File: src/rtl/imem_loader_pkg.sv
// imem_loader_pkg: shared state encoding and sizing constants for the instruction-memory loader
package imem_loader_pkg;
  typedef enum logic [2:0] {IDLE, HDR, DATA, WRITE, DONE, ERR} state_e;
  localparam int HDR_BYTES = 4;
  localparam int BYTES_PER_WORD = 4;
  localparam int IMEM_ADDR_W = 10;
endpackage

File: src/rtl/imem_loader_byte_packer.sv
// byte_packer: LSB-first byte shift assembler; word shows the value including the byte presented now
module byte_packer #(
  parameter int NBYTES = 4
) (
  input  logic                  clk,
  input  logic                  rst,
  input  logic                  clr,
  input  logic                  en,
  input  logic [7:0]            din,
  output logic [8*NBYTES-1:0]   word,
  output logic                  last
);
  localparam int IW = $clog2(NBYTES);
  localparam logic [IW-1:0] LAST_IDX = IW'(NBYTES - 1);
  logic [IW-1:0] idx_q, idx_d;
  logic [8*NBYTES-1:0] sh_q, sh_d;
  always_comb begin
    word = {din, sh_q[8*NBYTES-1:8]};
    last = en && idx_q == LAST_IDX;
    idx_d = clr ? '0 : en ? idx_q + 1'b1 : idx_q;
    sh_d = clr ? '0 : en ? word : sh_q;
  end
  always_ff @(posedge clk or negedge rst) begin
    if (!rst) begin
      idx_q <= '0;
      sh_q <= '0;
    end else begin
      idx_q <= idx_d;
      sh_q <= sh_d;
    end
  end
endmodule

File: src/rtl/imem_loader.sv
// imem_loader: loads a length-prefixed byte stream into instruction memory and holds the core in reset until done
module imem_loader
  import imem_loader_pkg::*;
#(
  parameter int ADDR_W = IMEM_ADDR_W,
  parameter int DATA_W = 32
) (
  input  logic              clk,
  input  logic              rst,
  input  logic              start,
  input  logic              in_valid,
  input  logic [7:0]        in_data,
  output logic              in_ready,
  output logic              mem_we,
  output logic [ADDR_W-1:0] mem_addr,
  output logic [DATA_W-1:0] mem_wdata,
  output logic              cpu_rst,
  output logic              busy,
  output logic              done,
  output logic              error,
  output logic [ADDR_W:0]   words_loaded
);
  localparam int NB = (HDR_BYTES > BYTES_PER_WORD) ? HDR_BYTES : BYTES_PER_WORD;
  localparam logic [8*NB-1:0] CAP = (8*NB)'(1) << ADDR_W;
  state_e state_q, state_d;
  logic [ADDR_W:0] len_q, len_d, wl_q, wl_d;
  logic [ADDR_W-1:0] addr_q, addr_d;
  logic [DATA_W-1:0] wdata_q, wdata_d;
  logic we_q, we_d, cpu_rst_q, cpu_rst_d, busy_q, busy_d, done_q, done_d, err_q, err_d;
  logic clr, pk_last;
  logic [8*NB-1:0] pk_word;
  byte_packer #(.NBYTES(NB)) u_packer (
    .clk(clk), .rst(rst), .clr(clr), .en(in_valid && in_ready),
    .din(in_data), .word(pk_word), .last(pk_last)
  );
  always_comb begin
    state_d = state_q;
    len_d = len_q;
    wl_d = wl_q;
    addr_d = addr_q;
    wdata_d = wdata_q;
    clr = 1'b0;
    in_ready = state_q == HDR || state_q == DATA;
    case (state_q)
      IDLE, DONE, ERR: if (start) begin
        state_d = HDR;
        clr = 1'b1;
        len_d = '0;
        wl_d = '0;
        addr_d = '0;
      end
      HDR: if (pk_last) begin
        len_d = pk_word[ADDR_W:0];
        state_d = pk_word == '0 ? DONE : pk_word > CAP ? ERR : DATA;
      end
      DATA: if (pk_last) begin
        wdata_d = pk_word;
        state_d = WRITE;
      end
      WRITE: begin
        addr_d = addr_q + 1'b1;
        wl_d = wl_q + 1'b1;
        state_d = wl_d == len_q ? DONE : DATA;
      end
      default: state_d = IDLE;
    endcase
    we_d = state_d == WRITE;
    busy_d = state_d == HDR || state_d == DATA || state_d == WRITE;
    done_d = state_d == DONE;
    cpu_rst_d = state_d == DONE;
    err_d = state_d == ERR;
  end
  always_ff @(posedge clk or negedge rst) begin
    if (!rst) begin
      state_q <= IDLE;
      len_q <= '0;
      wl_q <= '0;
      addr_q <= '0;
      wdata_q <= '0;
      we_q <= 1'b0;
      cpu_rst_q <= 1'b0;
      busy_q <= 1'b0;
      done_q <= 1'b0;
      err_q <= 1'b0;
    end else begin
      state_q <= state_d;
      len_q <= len_d;
      wl_q <= wl_d;
      addr_q <= addr_d;
      wdata_q <= wdata_d;
      we_q <= we_d;
      cpu_rst_q <= cpu_rst_d;
      busy_q <= busy_d;
      done_q <= done_d;
      err_q <= err_d;
    end
  end
  assign mem_we = we_q;
  assign mem_addr = addr_q;
  assign mem_wdata = wdata_q;
  assign cpu_rst = cpu_rst_q;
  assign busy = busy_q;
  assign done = done_q;
  assign error = err_q;
  assign words_loaded = wl_q;
endmodule

File: config.mk
export PLATFORM = ihp-sg13g2
export DESIGN_NAME = imem_loader
export DESIGN_NICKNAME = d
export VERILOG_FILES = /design/src/rtl/imem_loader_pkg.sv /design/src/rtl/imem_loader_byte_packer.sv /design/src/rtl/imem_loader.sv
export SDC_FILE = /design/constraint.sdc
export NUM_CORES = 1
export LEC_CHECK = 0
export ABC_AREA = 0
export BUFFER_PORTS_ARGS = -buffer_cell sg13g2_buf_4
export CORE_ASPECT_RATIO = 0.5
export CORE_MARGIN = 35
export CORE_UTILIZATION = 51
export DETAILED_ROUTE_END_ITERATION = 12
export GPL_ROUTABILITY_DRIVEN = 0
export GPL_TIMING_DRIVEN = 0
export PLACE_DENSITY = 0.88
export SYNTH_ARGS = -nofsm -noshare
export SYNTH_HDL_FRONTEND = slang
export SYNTH_SLANG_ARGS = --single-unit
File: constraint.sdc
create_clock -name clk -period 1.1 [get_ports clk]
set_input_delay 0.11 -clock clk [delete_from_list [all_inputs] [get_ports clk]]
set_output_delay 0.11 -clock clk [all_outputs]
set_load 0.1 [all_outputs]
File: ihp-sg13g2_excerpts/config.mk
# Some lines of ihp-sg13g2/config.mk
# The design's config.mk overrides what is set with ?=.
export DONT_USE_CELLS += \
sg13g2_lgcp_1 \
sg13g2_sighold \
sg13g2_slgcp_1 \
sg13g2_dfrbp_2
export IO_PLACER_V ?= Metal2
export IO_PLACER_H ?= Metal3
export CORE_MARGIN ?= 17.5
export PLACE_DENSITY ?= 0.65
export MIN_ROUTING_LAYER    ?= Metal2
export MAX_ROUTING_LAYER    ?= Metal5
File: ihp-sg13g2_excerpts/tech.lef
# Some lines of ihp-sg13g2/lef/sg13g2_tech.lef
LAYER Metal1
  TYPE ROUTING ;
  DIRECTION HORIZONTAL ;
  PITCH 0.42 ;
  WIDTH 0.16 ;
END Metal1
LAYER Metal2
  TYPE ROUTING ;
  DIRECTION VERTICAL ;
  PITCH 0.48 ;
  WIDTH 0.20 ;
END Metal2
LAYER Metal3
  TYPE ROUTING ;
  DIRECTION HORIZONTAL ;
  PITCH 0.42 ;
  WIDTH 0.20 ;
END Metal3
LAYER Metal4
  TYPE ROUTING ;
  DIRECTION VERTICAL ;
  PITCH 0.48 ;
  WIDTH 0.20 ;
END Metal4
LAYER Metal5
  TYPE ROUTING ;
  DIRECTION HORIZONTAL ;
  PITCH 0.42 ;
  WIDTH 0.20 ;
END Metal5
# Some lines of ihp-sg13g2/lef/sg13g2_stdcell.lef
SITE CoreSite
  CLASS CORE ;
  SIZE 0.48 BY 3.78 ;
END CoreSite
File: ihp-sg13g2_excerpts/setRC.tcl
# Some lines of ihp-sg13g2/setRC.tcl
# kohm/um and pF/um, for estimates until the routed wires are extracted.
set_layer_rc -layer Metal2 -resistance 2.53519E-03 -capacitance 1.69121E-04
set_layer_rc -layer Metal3 -resistance 1.54329E-03 -capacitance 1.82832E-04
set_layer_rc -layer Metal4 -resistance 6.31424E-04 -capacitance 1.66454E-04
set_layer_rc -layer Metal5 -resistance 6.84051E-04 -capacitance 8.57431E-05
set_wire_rc -signal -resistance 2.07259E-03 -capacitance 1.73072E-04
set_wire_rc -clock -resistance 2.48603E-03 -capacitance 1.44812E-04
File: ihp-sg13g2_excerpts/cells.lib
/* An excerpt, not the whole library; the values are those that the flow read. It holds, for a
   selection of cell families, the type with the most total area after synthesis of the first run.
   Some cells of the worst setup path after synthesis of the first run are included. Some of that
   path's arcs have their delay table, in full. Further tables are examples, with their first few
   index points only. Everything else is left out. */
/* ihp-sg13g2/lib/sg13g2_stdcell_typ_1p20V_25C.lib */
library (sg13g2_stdcell_typ_1p20V_25C) {
  delay_model : table_lookup;
  capacitive_load_unit (1,pf);
  leakage_power_unit : "1pW";
  time_unit : "1ns";
  voltage_unit : "1V";
  nom_temperature : 25;
  nom_voltage : 1.2;
  operating_conditions (sg13g2_stdcell_typ_1p20V_25C) {
    process : 1;
    temperature : 25;
    voltage : 1.2;
  }
  lu_table_template (TIMING_DELAY_7x7ds1) {
    variable_1 : input_net_transition;
    variable_2 : total_output_net_capacitance;
  }
  power_lut_template (passive_POWER_7x1ds1) {
    variable_1 : input_transition_time;
  }
  cell (sg13g2_dfrbpq_1) {
    area : 48.9888;
    cell_leakage_power : 510.516;
    pin (Q) {
      direction : "output";
      function : "IQ";
    }
    pin (CLK) {
      direction : "input";
      capacitance : 0.00276968;
      internal_power () {
        rise_power (passive_POWER_7x1ds1) {
          index_1 ("0.0186, 0.0966, 0.174");
          values ( \
            "0.0110468, 0.0106605, 0.0106869" \
          );
        }
      }
    }
    pin (D) {
      direction : "input";
      capacitance : 0.00141962;
    }
    pin (RESET_B) {
      direction : "input";
      capacitance : 0.00508666;
    }
    ff (IQ,IQN) {
      clear : "RESET_B'";
      clocked_on : "CLK";
      next_state : "D";
    }
  }
  cell (sg13g2_mux2_1) {
    area : 18.144;
    cell_leakage_power : 246.339;
    pin (X) {
      direction : "output";
      function : "(!S*A0)+(S*A1)";
    }
    pin (A0) {
      direction : "input";
      capacitance : 0.00278055;
    }
    pin (A1) {
      direction : "input";
      capacitance : 0.00288461;
    }
    pin (S) {
      direction : "input";
      capacitance : 0.00505031;
    }
  }
  cell (sg13g2_nand3_1) {
    area : 9.072;
    pin (Y) {
      direction : "output";
      function : "!(A*B*C)";
      timing () {
        related_pin : "B";
        timing_sense : negative_unate;
        timing_type : combinational;
        cell_fall (TIMING_DELAY_7x7ds1) {
          index_1 ("0.0186, 0.0966, 0.174, 0.3294, 0.6408, 1.263, 2.5074");
          index_2 ("0.001, 0.0234, 0.039, 0.0648, 0.108, 0.18, 0.3");
          values ( \
            "0.0533148, 0.188643, 0.281644, 0.435409, 0.692412, 1.12095, 1.83511", \
            "0.0793009, 0.223065, 0.316535, 0.470481, 0.727995, 1.15692, 1.87092", \
            "0.0964369, 0.254611, 0.349713, 0.504202, 0.761771, 1.19054, 1.9057", \
            "0.119542, 0.308527, 0.411013, 0.569884, 0.82877, 1.25777, 1.97299", \
            "0.151558, 0.395689, 0.514605, 0.689952, 0.960926, 1.39386, 2.10871", \
            "0.19783, 0.52577, 0.675432, 0.886294, 1.19177, 1.65365, 2.38264", \
            "0.268195, 0.709684, 0.911292, 1.18024, 1.55747, 2.09096, 2.88425" \
          );
        }
      }
    }
    pin (A) {
      direction : "input";
      capacitance : 0.00287977;
    }
    pin (B) {
      direction : "input";
      capacitance : 0.00300949;
    }
    pin (C) {
      direction : "input";
      capacitance : 0.00297917;
    }
  }
  cell (sg13g2_o21ai_1) {
    area : 9.072;
    cell_leakage_power : 126.64;
    pin (Y) {
      direction : "output";
      function : "!((A1+A2)*B1)";
    }
    pin (A1) {
      direction : "input";
      capacitance : 0.00337155;
    }
    pin (A2) {
      direction : "input";
      capacitance : 0.0033406;
    }
    pin (B1) {
      direction : "input";
      capacitance : 0.00320963;
    }
  }
  cell (sg13g2_or4_1) {
    area : 14.5152;
    pin (X) {
      direction : "output";
      function : "(A+B+C+D)";
      timing () {
        related_pin : "C";
        timing_sense : positive_unate;
        timing_type : combinational;
        cell_fall (TIMING_DELAY_7x7ds1) {
          index_1 ("0.0186, 0.0966, 0.174, 0.3294, 0.6408, 1.263, 2.5074");
          index_2 ("0.001, 0.0234, 0.039, 0.0648, 0.108, 0.18, 0.3");
          values ( \
            "0.166238, 0.252877, 0.294672, 0.356589, 0.454799, 0.615515, 0.882243", \
            "0.191865, 0.279143, 0.320768, 0.382448, 0.481033, 0.642073, 0.908289", \
            "0.213231, 0.301363, 0.343039, 0.405562, 0.50387, 0.664672, 0.931329", \
            "0.247228, 0.338341, 0.380683, 0.443769, 0.542969, 0.704174, 0.971078", \
            "0.297217, 0.393971, 0.437515, 0.501449, 0.600507, 0.762731, 1.03029", \
            "0.365647, 0.474943, 0.520786, 0.586176, 0.686071, 0.84759, 1.11574", \
            "0.463388, 0.592386, 0.643482, 0.712625, 0.816076, 0.978397, 1.24595" \
          );
        }
      }
    }
    pin (A) {
      direction : "input";
      capacitance : 0.00258785;
    }
    pin (B) {
      direction : "input";
      capacitance : 0.00249715;
    }
    pin (C) {
      direction : "input";
      capacitance : 0.00246439;
    }
    pin (D) {
      direction : "input";
      capacitance : 0.00238229;
    }
  }
}
# Use of the excerpt's cells after synthesis of the first run
# synth_cells_by_type
cell	n	total_area_um2
dfrbpq_1	97	4751.9
o21ai_1	74	671.3
mux2_1	33	598.8
nand3_1	50	453.6
or4_1	1	14.5
other types (23)	202	1877.9
all cells	457	8368.0

# Slew, load and delay along the worst setup path after synthesis of the first run
# OpenSTA, ideal clock, no wires.
# synth_path_start
path_type	flip-flop to flip-flop
launch_clk_at_ns	0.0000
# synth_arcs
cell	pins	edge_in_out	in_slew_ns	load_cap_pF	cell_delay_ns	out_arrival_ns
dfrbpq_1	CLK -> Q	rise -> rise	0.0000	0.1087	0.4492	0.4492
buf_8	A -> X	rise -> rise	0.4451	0.0212	0.1812	0.6304
and4_1	C -> X	rise -> rise	0.0430	0.0087	0.1732	0.8036
buf_8	A -> X	rise -> rise	0.0662	0.0260	0.0888	0.8924
nand3_1	B -> Y	rise -> fall	0.0286	0.0143	0.1376	1.0299
or4_1	C -> X	fall -> fall	0.2133	0.0029	0.2294	1.2594
nand4_1	C -> Y	fall -> rise	0.0443	0.0057	0.0580	1.3173
nand4_1	B -> Y	rise -> fall	0.0580	0.0059	0.1236	1.4410
a21oi_1	A2 -> Y	fall -> rise	0.1175	0.0014	0.0903	1.5312
# synth_capture
arrival_ns	1.5312
required_ns	0.9751
setup_slack_ns	-0.5562

==> results.tsv, run 1 <==
stage	metric	value	unit
detailed_routing	top sig layer	Metal5	
detailed_routing	residual DRC count	0	
detailed_routing	routed len/inst	32.0	µm
power	Pleak	372	nW
critical_path	FF-to-FF End	state_q[1]	
sta	fmax	744	MHz
sta	fin crit share	1.22	
critical_path	Setup crit start kind	register	
finish	Post-Layout Cell Count	650	
detailed_routing	Routed Metal3 length	8010	µm
power	VDD IR-drop max	22.8	mV
detailed_routing	routed wire length	20800	µm
sta	RSZ-0062 raised after global routing	yes	
sta	final setup margin	-0.245	ns
critical_path	Critical Path RT	1.27	ns
sta	Slew Viols, Final	0	
grt	Congestion Overflow GR	0	
clocking	Clock transition at path regs	0.03	ns
synth	synthesis-stage register bit count	97	
status	violated checks	fanout limit, setup timing	
critical_path	CP top delay family	simple AND/OR/NAND/NOR gates	
synth	post-synthesis mux area share	0.0716	
detailed_routing	Metal4 routed WL	1110	µm
finish	Multi-input gate area	3110	µm²
sta	minimum clock period	1.34	ns
finish	Inserted Diodes	0	
critical_path	most used cell, CP	buf_1	
synth	Compound-Gate Fraction of Synth Area	0.105	
critical_path	Slowest cell on crit path	a221oi_1	
critical_path	Crit Path Class	reg -> reg	
finish	share of layout cells above drive strength 1	0.298	
power	PwrDens	1110	nW/µm²
placement	Post-Place Cells	568	
worst_hold_path	Worst Hold Depth	2	
synth	Unique masters post-synth	28	
synth	largest family of logic cells by synthesized area	simple AND/OR/NAND/NOR gates	
sta	worst-margin pin slew	0.247	ns
critical_path	Critical Path Max Stage Delay	0.21	ns
sta	max-fanout violation count	1	
sta	clk_skew	0.00404	ns
finish	Post-Layout Inst Area	11900	µm²
sta	relative slew slack	0.901	
finish	commonest non-fill, non-tap cells in the layout	buf_4, dfrbpq_1, o21ai_1	
grt	vias in the first global route	4000	
finish	filler cell count	571	
critical_path	WP buf/inv	3	
synth	Mapped Area	8370	µm²
critical_path	ordered cell list for the critical path	buf_8 -> buf_1 -> nor2b_1 -> mux2_1 -> nand3b_1 -> a221oi_1 -> buf_1 -> and3_1 -> o21ai_1	
synth	Mapped Nets	469	
detailed_routing	WL Metal2	11600	µm
floorplan	Die Y-Extent	161	µm
critical_path	r2r setup slk	-0.24	ns
critical_path	CP Depth	9	
placement	HPWL after DPL	13400	µm
finish	most common cell after layout, fill and taps aside	buf_4	
finish	Finished Core Util	0.757	
floorplan	core area	15700	µm²
critical_path	Critical Path Sink Type	register	
clocking	root buf cell	buf_8	
worst_hold_path	worst hold-check path type	in -> reg	
grt	pin count of the biggest net entering global routing	17	
finish	register area	4790	µm²
floorplan	IO Pins	71	
job	max cap viols	0	
synth	synthesis warning total	1	
clocking	CTS H-Tree Depth	4	
grt	initial antenna violation count	0	
synth	cell count after synthesis	457	
detailed_routing	drt first pass iters	4	
critical_path	RR Startpoint	words_loaded[1]	
clocking	CTS sink count	97	
synth	register area share after synthesis	0.568	
clocking	TritonCTS clock tree	done	
floorplan	tap cells	0	
critical_path	crit path from	words_loaded[1]	
critical_path	R2R depth	9	
placement	placed inst area	9800	µm²
status	status	finished with violations	
critical_path	Crit path arrival time	1.51	ns
clocking	Clock Latency Late Sink	0.30	ns
detailed_routing	Iteration-0 DRC Markers	310	
finish	Final nets	649	
grt	first-pass GRT wire length	28500	µm
synth	Simple-Gate Fraction of Synth Area	0.159	
critical_path	critical-path maximum fanout	6	
synth	Avg Inst Size Synth	18.3	µm²
floorplan	row cnt	23	
critical_path	CP Capture Point	state_q[1]	
grt	Total Routing Usage GR	0.0614	
sta	final setup vio count	42	
clocking	TritonCTS Buffers	17	
sta	final count of hold timing violations	0	
synth	XOR/XNOR share of the synthesized area	0.0208	
placement	Buffers on Ports	70	
finish	area delta synth->final	42.4	%
power	Power, Total	0.0132	W
floorplan	die width	251	µm
floorplan	die area	40300	µm²
detailed_routing	post-detailed-route count of antenna-violating nets	0	
detailed_routing	vias per cell	6.49	
floorplan	Initial Util	0.532	
clocking	Max Root-Sink Buffers	2	
detailed_routing	total vias in the final route	4218	
## state kept, by name, summed over array words and instances, names as in the netlist
| name | flops |
|---|---|
| busy | 1 |
| mem_we | 1 |
| len_q | 11 |
| error | 1 |
| state_q | 3 |
| mem_addr | 10 |
| u_packer.sh_q | 24 |
| words_loaded | 11 |
| u_packer.idx_q | 2 |
| done | 1 |
| mem_wdata | 32 |
## cell families after synthesis
kind of cell,count (synthesis)
and+or+nand+nor,142
DFF,97
xor gates and xnor gates,12
AOI/OAI and AO/OA,95
muxes,33
buffers and inverters,78
## synth_stat cells, drive strengths merged
cell type / number / area share
nand3b: 5 / 0.0076
nor2: 22 / 0.019
or4: 1 / 0.0017
nand2: 15 / 0.013
nor4: 8 / 0.010
and3: 6 / 0.0091
buf: 37 / 0.049
mux2: 33 / 0.072
and4: 5 / 0.0087
inv: 41 / 0.027
a21oi: 17 / 0.018
xor2: 4 / 0.0069
o21ai: 74 / 0.080
nor2b: 6 / 0.0065
nor3: 5 / 0.0054
or3: 1 / 0.0015
a21o: 2 / 0.0030
nand2b: 2 / 0.0022
nand4: 10 / 0.013
dfrbpq: 97 / 0.57
nand3: 50 / 0.054
xnor2: 8 / 0.014
and2: 4 / 0.0043
a221oi: 2 / 0.0035
or2: 2 / 0.0022
## layer usage
layer   up-vias  global-route usage
Metal1     2030                   -
Metal2     2004               0.159
Metal3      182              0.0917
Metal4        2             0.00148
Metal5        -                   0
## worst min-delay path by stage
stage	from	to	slack, ns
6_report	in_data[3]	mem_wdata[27]	0.02
5_1_grt	in_data[3]	mem_wdata[27]	-0.0006
4_1_cts	in_data[3]	mem_wdata[27]	0.002
3_5_place_dp	len_q[10]	len_q[10]	0.29
3_3_place_gp	mem_addr[9]	mem_addr[9]	0.29
2_1_floorplan	rst	busy	0.21
## stage by stage
step | setup slack, ns | hold WS, ns | TNS (ns)
detailed placement | -0.499 | 0.294 | -28.37
floorplan | -0.374 | 0.207 | -5.31
global placement | -0.281 | 0.288 | -7.74
CTS | -0.260 | 0.00245 | -1.17
global route | -0.318 | -0.000596 | -4.16
finish | -0.245 | 0.0176 | -2.06
## area by class of cell
cell class / count / area share
timing repair buffer: 172 / 0.203
buffer: 26 / 0.0445
clock buffer: 17 / 0.0629
sequential: 97 / 0.402
clock inverter: 15 / 0.00685
multi-input combinational: 282 / 0.261
inverter: 41 / 0.0202
## repair_timing
| item | 4_1_cts | 5_1_grt |
|---|---|---|
| hold buffers | 8 | 0 |
| setup buffers | 29 | 25 |
| resized for setup | 80 | 72 |
| hold endpoints to repair | 7 | 0 |
| endpoints found under the setup margin | 91 | 88 |
| pin swaps | 16 | 28 |
## where the power goes
group          internal [W]  switching (W)
clock network       0.00222        0.00112
logic               0.00130        0.00205
registers           0.00590       0.000588
total               0.00942        0.00376
No activity file was read; power rests on OpenSTA's default activity.
==> inputs of run 2 (changes only) <==
--- a/config.mk
+++ b/config.mk
@@ -14,6 +14,7 @@
 export GPL_ROUTABILITY_DRIVEN = 0
 export GPL_TIMING_DRIVEN = 0
 export PLACE_DENSITY = 0.88
+export SKIP_LAST_GASP = 1
 export SYNTH_ARGS = -nofsm -noshare
 export SYNTH_HDL_FRONTEND = slang
 export SYNTH_SLANG_ARGS = --single-unit
==> results.tsv, run 2 (synthesized netlist as in run 1, its figures left out) <==
stage	metric	value	unit
status	status	finished with violations	
status	violated checks	fanout limit, setup timing	
detailed_routing	total vias in the final route	4232	
grt	initial antenna violation count	0	
sta	worst-margin pin slew	0.254	ns
sta	relative slew slack	0.899	
floorplan	tap cells	0	
sta	setup TNS	-2.97	ns
detailed_routing	routed wire length	20800	µm
clocking	TritonCTS Buffers	17	
clocking	Clock Latency Late Sink	0.30	ns
detailed_routing	post-detailed-route count of antenna-violating nets	0	
clocking	root buf cell	buf_8	
clocking	CTS sink count	97	
sta	RSZ-0062 raised after global routing	yes	
finish	Finished Core Util	0.752	
sta	minimum clock period	1.36	ns
sta	final setup vio count	51	
finish	max reg flops	32	
grt	vias in the first global route	4000	
clocking	Max Root-Sink Buffers	2	
floorplan	row cnt	23	
critical_path	Crit path arrival time	1.53	ns
placement	Post-Place Cells	568	
floorplan	Initial Util	0.532	
sta	final count of hold timing violations	0	
grt	Total Routing Usage GR	0.0614	
sta	fmax	737	MHz
finish	Post-Layout Cell Count	650	
sta	fin crit share	1.23	
clocking	CTS H-Tree Depth	4	
floorplan	die width	251	µm
job	max cap viols	0	
floorplan	core area	15700	µm²
critical_path	critical-path maximum fanout	6	
floorplan	die area	40300	µm²
finish	filler cell count	571	
sta	Slew Viols, Final	0	
finish	commonest non-fill, non-tap cells in the layout	buf_4, dfrbpq_1, o21ai_1	
finish	Final nets	649	
finish	register area	4790	µm²
floorplan	Die Y-Extent	161	µm
detailed_routing	vias per cell	6.51	
sta	final setup margin	-0.257	ns
critical_path	Critical Path Sink Type	register	
clocking	TritonCTS clock tree	done	
sta	max-fanout violation count	1	
grt	Congestion Overflow GR	0	
critical_path	Crit Path Class	reg -> reg	
critical_path	Critical Path RT	1.27	ns
power	PwrDens	1110	nW/µm²
placement	HPWL after DPL	13400	µm
floorplan	IO Pins	71	
finish	Multi-input gate area	3110	µm²
power	Pleak	376	nW
finish	share of layout cells above drive strength 1	0.295	
detailed_routing	residual DRC count	0	
detailed_routing	Iteration-0 DRC Markers	267	
critical_path	Setup crit start kind	register	
detailed_routing	drt first pass iters	4	
grt	first-pass GRT wire length	28500	µm
clocking	Clock transition at path regs	0.03	ns
finish	Inserted Diodes	0	
worst_hold_path	worst hold-check path type	in -> reg	
finish	area delta synth->final	41.3	%
detailed_routing	routed len/inst	32.0	µm
sta	clk_skew	0.00894	ns
power	Power, Total	0.0131	W
placement	Buffers on Ports	70	
grt	pin count of the biggest net entering global routing	17	
power	VDD IR-drop max	17.2	mV
placement	Place WS	-0.499	ns
finish	most common cell after layout, fill and taps aside	buf_4	
## run 2: cell count changes in the layout (fill, tap and decap cells not counted)
cell and change:
buf_4 +1, buf_8 +1, buf_1 +1, dfrbpq_2 -1
buf_16 -3, dfrbpq_1 +1
## run 2: area by class of cell
| class | count | area share |
|---|---|---|
| buffer | 26 | 0.0448 |
| clock buffer | 17 | 0.0634 |
| clock inverter | 15 | 0.00691 |
| inverter | 41 | 0.0204 |
| multi-input combinational | 282 | 0.263 |
| sequential | 97 | 0.405 |
| timing repair buffer | 172 | 0.197 |
## run 2: per-stage QoR
step,cell area [µm²],hold WS [ns]
after global placement,9500,0.288
after detailed placement,9800,0.294
after floorplan,8480,0.207
final,11800,0.0138
after CTS,11200,0.00245
after global routing,11800,-0.000764
## run 2: path summary, 6_finish.rpt
path	from	endpoint	slack, ns	depth (start not counted)
max	words_loaded[1]	state_q[1]	-0.26	8
max in group asynchronous	rst	len_q[2]	0.10	5
max reg2reg	words_loaded[1]	state_q[1]	-0.26	8
min	in_data[3]	mem_wdata[27]	0.01	2
min reg2reg	len_q[0]	len_q[0]	0.30	2
min in group asynchronous	rst	u_packer.sh_q[29]	0.33	3
## run 2: timing repair
action                                  4_1_cts  5_1_grt
pin swaps                                    16       28
hold endpoints to repair                      7        0
hold buffers                                  8        0
endpoints found under the setup margin       91       88
gates resized for setup                      80       64
setup buffers                                29       25
## run 2: power by group
| group | internal (W) | switching, W |
|---|---|---|
| sequential | 0.00590 | 0.000577 |
| clock | 0.00222 | 0.00112 |
| combinational | 0.00127 | 0.00207 |
## run 2: routing by layer
metal	vias to the layer above	routed length, µm	global-route usage
Metal4	5	870	0.00148
Metal2	2049	11700	0.159
Metal3	149	8080	0.0917
Metal1	2029	-	-
Metal5	-	94	0
## run 2: worst max-delay path: stages (launching register included)
cell      delay (ns)
dfrbpq_2        0.19
buf_8           0.08
and4_2          0.20
xnor2_1         0.10
nand3b_1        0.10
a221oi_1        0.23
buf_1           0.12
and3_1          0.13
o21ai_1         0.08
==> inputs of run 3 (changes only) <==
--- a/config.mk
+++ b/config.mk
@@ -7,13 +7,15 @@
 export LEC_CHECK = 0
 export ABC_AREA = 0
 export BUFFER_PORTS_ARGS = -buffer_cell sg13g2_buf_4
+export CELL_PAD_IN_SITES_DETAIL_PLACEMENT = 1
+export CELL_PAD_IN_SITES_GLOBAL_PLACEMENT = 1
 export CORE_ASPECT_RATIO = 0.5
 export CORE_MARGIN = 35
-export CORE_UTILIZATION = 51
+export CORE_UTILIZATION = 42
 export DETAILED_ROUTE_END_ITERATION = 12
 export GPL_ROUTABILITY_DRIVEN = 0
 export GPL_TIMING_DRIVEN = 0
-export PLACE_DENSITY = 0.88
+export PLACE_DENSITY = 0.89
 export SKIP_LAST_GASP = 1
 export SYNTH_ARGS = -nofsm -noshare
 export SYNTH_HDL_FRONTEND = slang
==> results.tsv, run 3 (synthesized netlist as in run 1, its figures left out) <==
stage	metric	value	unit
job	max cap viols	0	
sta	clk_skew	0.00481	ns
critical_path	Setup crit start kind	register	
critical_path	Crit Path Class	reg -> reg	
clocking	CTS H-Tree Depth	4	
finish	share of layout cells above drive strength 1	0.294	
clocking	CTS sink count	97	
detailed_routing	total vias in the final route	4593	
power	Power, Total	0.0138	W
status	status	finished with violations	
placement	placed inst area	9810	µm²
detailed_routing	routed wire length	26300	µm
detailed_routing	routed len/inst	39.1	µm
finish	Inserted Diodes	0	
finish	area delta synth->final	46.9	%
placement	Buffers on Ports	70	
critical_path	critical-path maximum fanout	4	
sta	fin crit share	1.36	
detailed_routing	vias per cell	6.82	
sta	max-fanout violation count	1	
finish	Post-Layout Cell Count	673	
critical_path	Critical Path Sink Type	register	
sta	setup TNS	-11.27	ns
finish	Final nets	672	
placement	HPWL after DPL	14900	µm
grt	Congestion Overflow GR	0	
floorplan	tap cells	0	
clocking	Clock Latency Late Sink	0.30	ns
grt	first-pass GRT wire length	33000	µm
floorplan	row cnt	25	
clocking	TritonCTS Buffers	17	
critical_path	Critical Path Max Stage Delay	0.28	ns
sta	minimum clock period	1.50	ns
placement	Post-Place Cells	570	
critical_path	R2R depth	7	
sta	final setup vio count	91	
floorplan	Initial Util	0.445	
critical_path	crit path from	u_packer.sh_q[24]	
floorplan	die width	270	µm
status	violated checks	fanout limit, setup timing	
sta	final count of hold timing violations	0	
finish	Post-Layout Inst Area	12300	µm²
sta	fmax	669	MHz
detailed_routing	residual DRC count	0	
placement	Place WS	-0.547	ns
sta	RSZ-0062 raised after global routing	yes	
floorplan	core area	18800	µm²
critical_path	Slowest cell on crit path	nor4_1	
finish	commonest non-fill, non-tap cells in the layout	dfrbpq_1, buf_1, buf_4	
power	Pleak	455	nW
grt	Total Routing Usage GR	0.0627	
critical_path	Crit path arrival time	1.66	ns
grt	vias in the first global route	4321	
power	PwrDens	1120	nW/µm²
worst_hold_path	worst hold-check path type	in -> reg	
finish	max reg flops	32	
clocking	Clock transition at path regs	0.03	ns
power	VDD IR-drop max	17.5	mV
grt	initial antenna violation count	0	
critical_path	CP Capture Point	state_q[1]	
critical_path	RR Startpoint	u_packer.sh_q[24]	
sta	Slew Viols, Final	0	
sta	worst-margin pin slew	0.275	ns
floorplan	IO Pins	71	
critical_path	r2r setup slk	-0.40	ns
grt	pin count of the biggest net entering global routing	17	
critical_path	ordered cell list for the critical path	nor4_2 -> nand4_1 -> buf_2 -> or2_1 -> nor4_1 -> nor2_1 -> o21ai_1	
detailed_routing	drt first pass iters	4	
clocking	Max Root-Sink Buffers	2	
floorplan	die area	45800	µm²
finish	most common cell after layout, fill and taps aside	dfrbpq_1	
floorplan	Die Y-Extent	170	µm
clocking	TritonCTS clock tree	done	
sta	relative slew slack	0.890	
detailed_routing	post-detailed-route count of antenna-violating nets	0	
critical_path	FF-to-FF End	state_q[1]	
detailed_routing	Iteration-0 DRC Markers	266	
clocking	root buf cell	buf_8	
sta	final setup margin	-0.395	ns
critical_path	Critical Path RT	1.26	ns
==> run 3: cell count changes in the layout (fill, tap and decap cells not counted), sizes merged <==
cell         before  now
buf             207  229
dlygate4sd3       8    9
==> run 3: routing by layer <==
layer	share of wire	wire length [µm]	GRT usage	vias up
Metal2	0.57	15100	0.172	2333
Metal1	-	-	-	2088
Metal3	0.37	9820	0.0874	170
Metal5	0.00053	14	0	-
Metal4	0.052	1360	0.00121	2
==> run 3: worst min path at each step <==
stage          slack (ns)  cells after the start                end  startpoint
6_report             0.03                      3  u_packer.sh_q[31]  in_data[7]
5_1_grt              0.01                      2      mem_wdata[30]  in_data[6]
4_1_cts             0.003                      2      mem_wdata[30]  in_data[6]
3_5_place_dp         0.30                      3  u_packer.sh_q[29]  in_data[5]
3_3_place_gp         0.29                      2          len_q[10]   len_q[10]
2_1_floorplan        0.21                      0               busy         rst
==> run 3: power by group <==
part           switching, W  internal (W)
Sequential         0.000639       0.00589
Combinational       0.00230       0.00154
Clock               0.00120       0.00222
Total               0.00414       0.00965
==> run 3: layout make-up <==
cell class	count	area, µm²
Buffer	30	640
Clock buffer	17	749
Clock inverter	15	81.6
Fill cell	1114	6530
Inverter	41	236
Multi-Input combinational cell	282	3120
Sequential cell	97	4790
Timing Repair Buffer	191	2680
==> run 3: what timing repair did <==
item                                    in CTS  in global routing
hold buffers                                 9                  0
endpoints found under the setup margin      94                 95
pin swaps                                   13                 53
endpoints found under the hold margin       11                  0
resized for setup                           74                 82
setup buffers                               34                 37
==> run 3: critical path: cells and delay by family (launching register included) <==
kind / cells / cell delay [ns]
and+or+nand+nor: 5 / 0.92
AOI/OAI and AO/OA: 1 / 0.08
buffers and inverters: 1 / 0.14
DFF: 1 / 0.22
==> run 3: per-stage QoR <==
| step | hold WS [ns] | util |
|---|---|---|
| 3_3_place_gp | 0.288 | 0.505 |
| 2_1_floorplan | 0.207 | - |
| 3_5_place_dp | 0.300 | 0.521 |
| 6_report | 0.0270 | 0.653 |
| 5_1_grt | 0.00994 | 0.653 |
| 4_1_cts | 0.00273 | 0.606 |
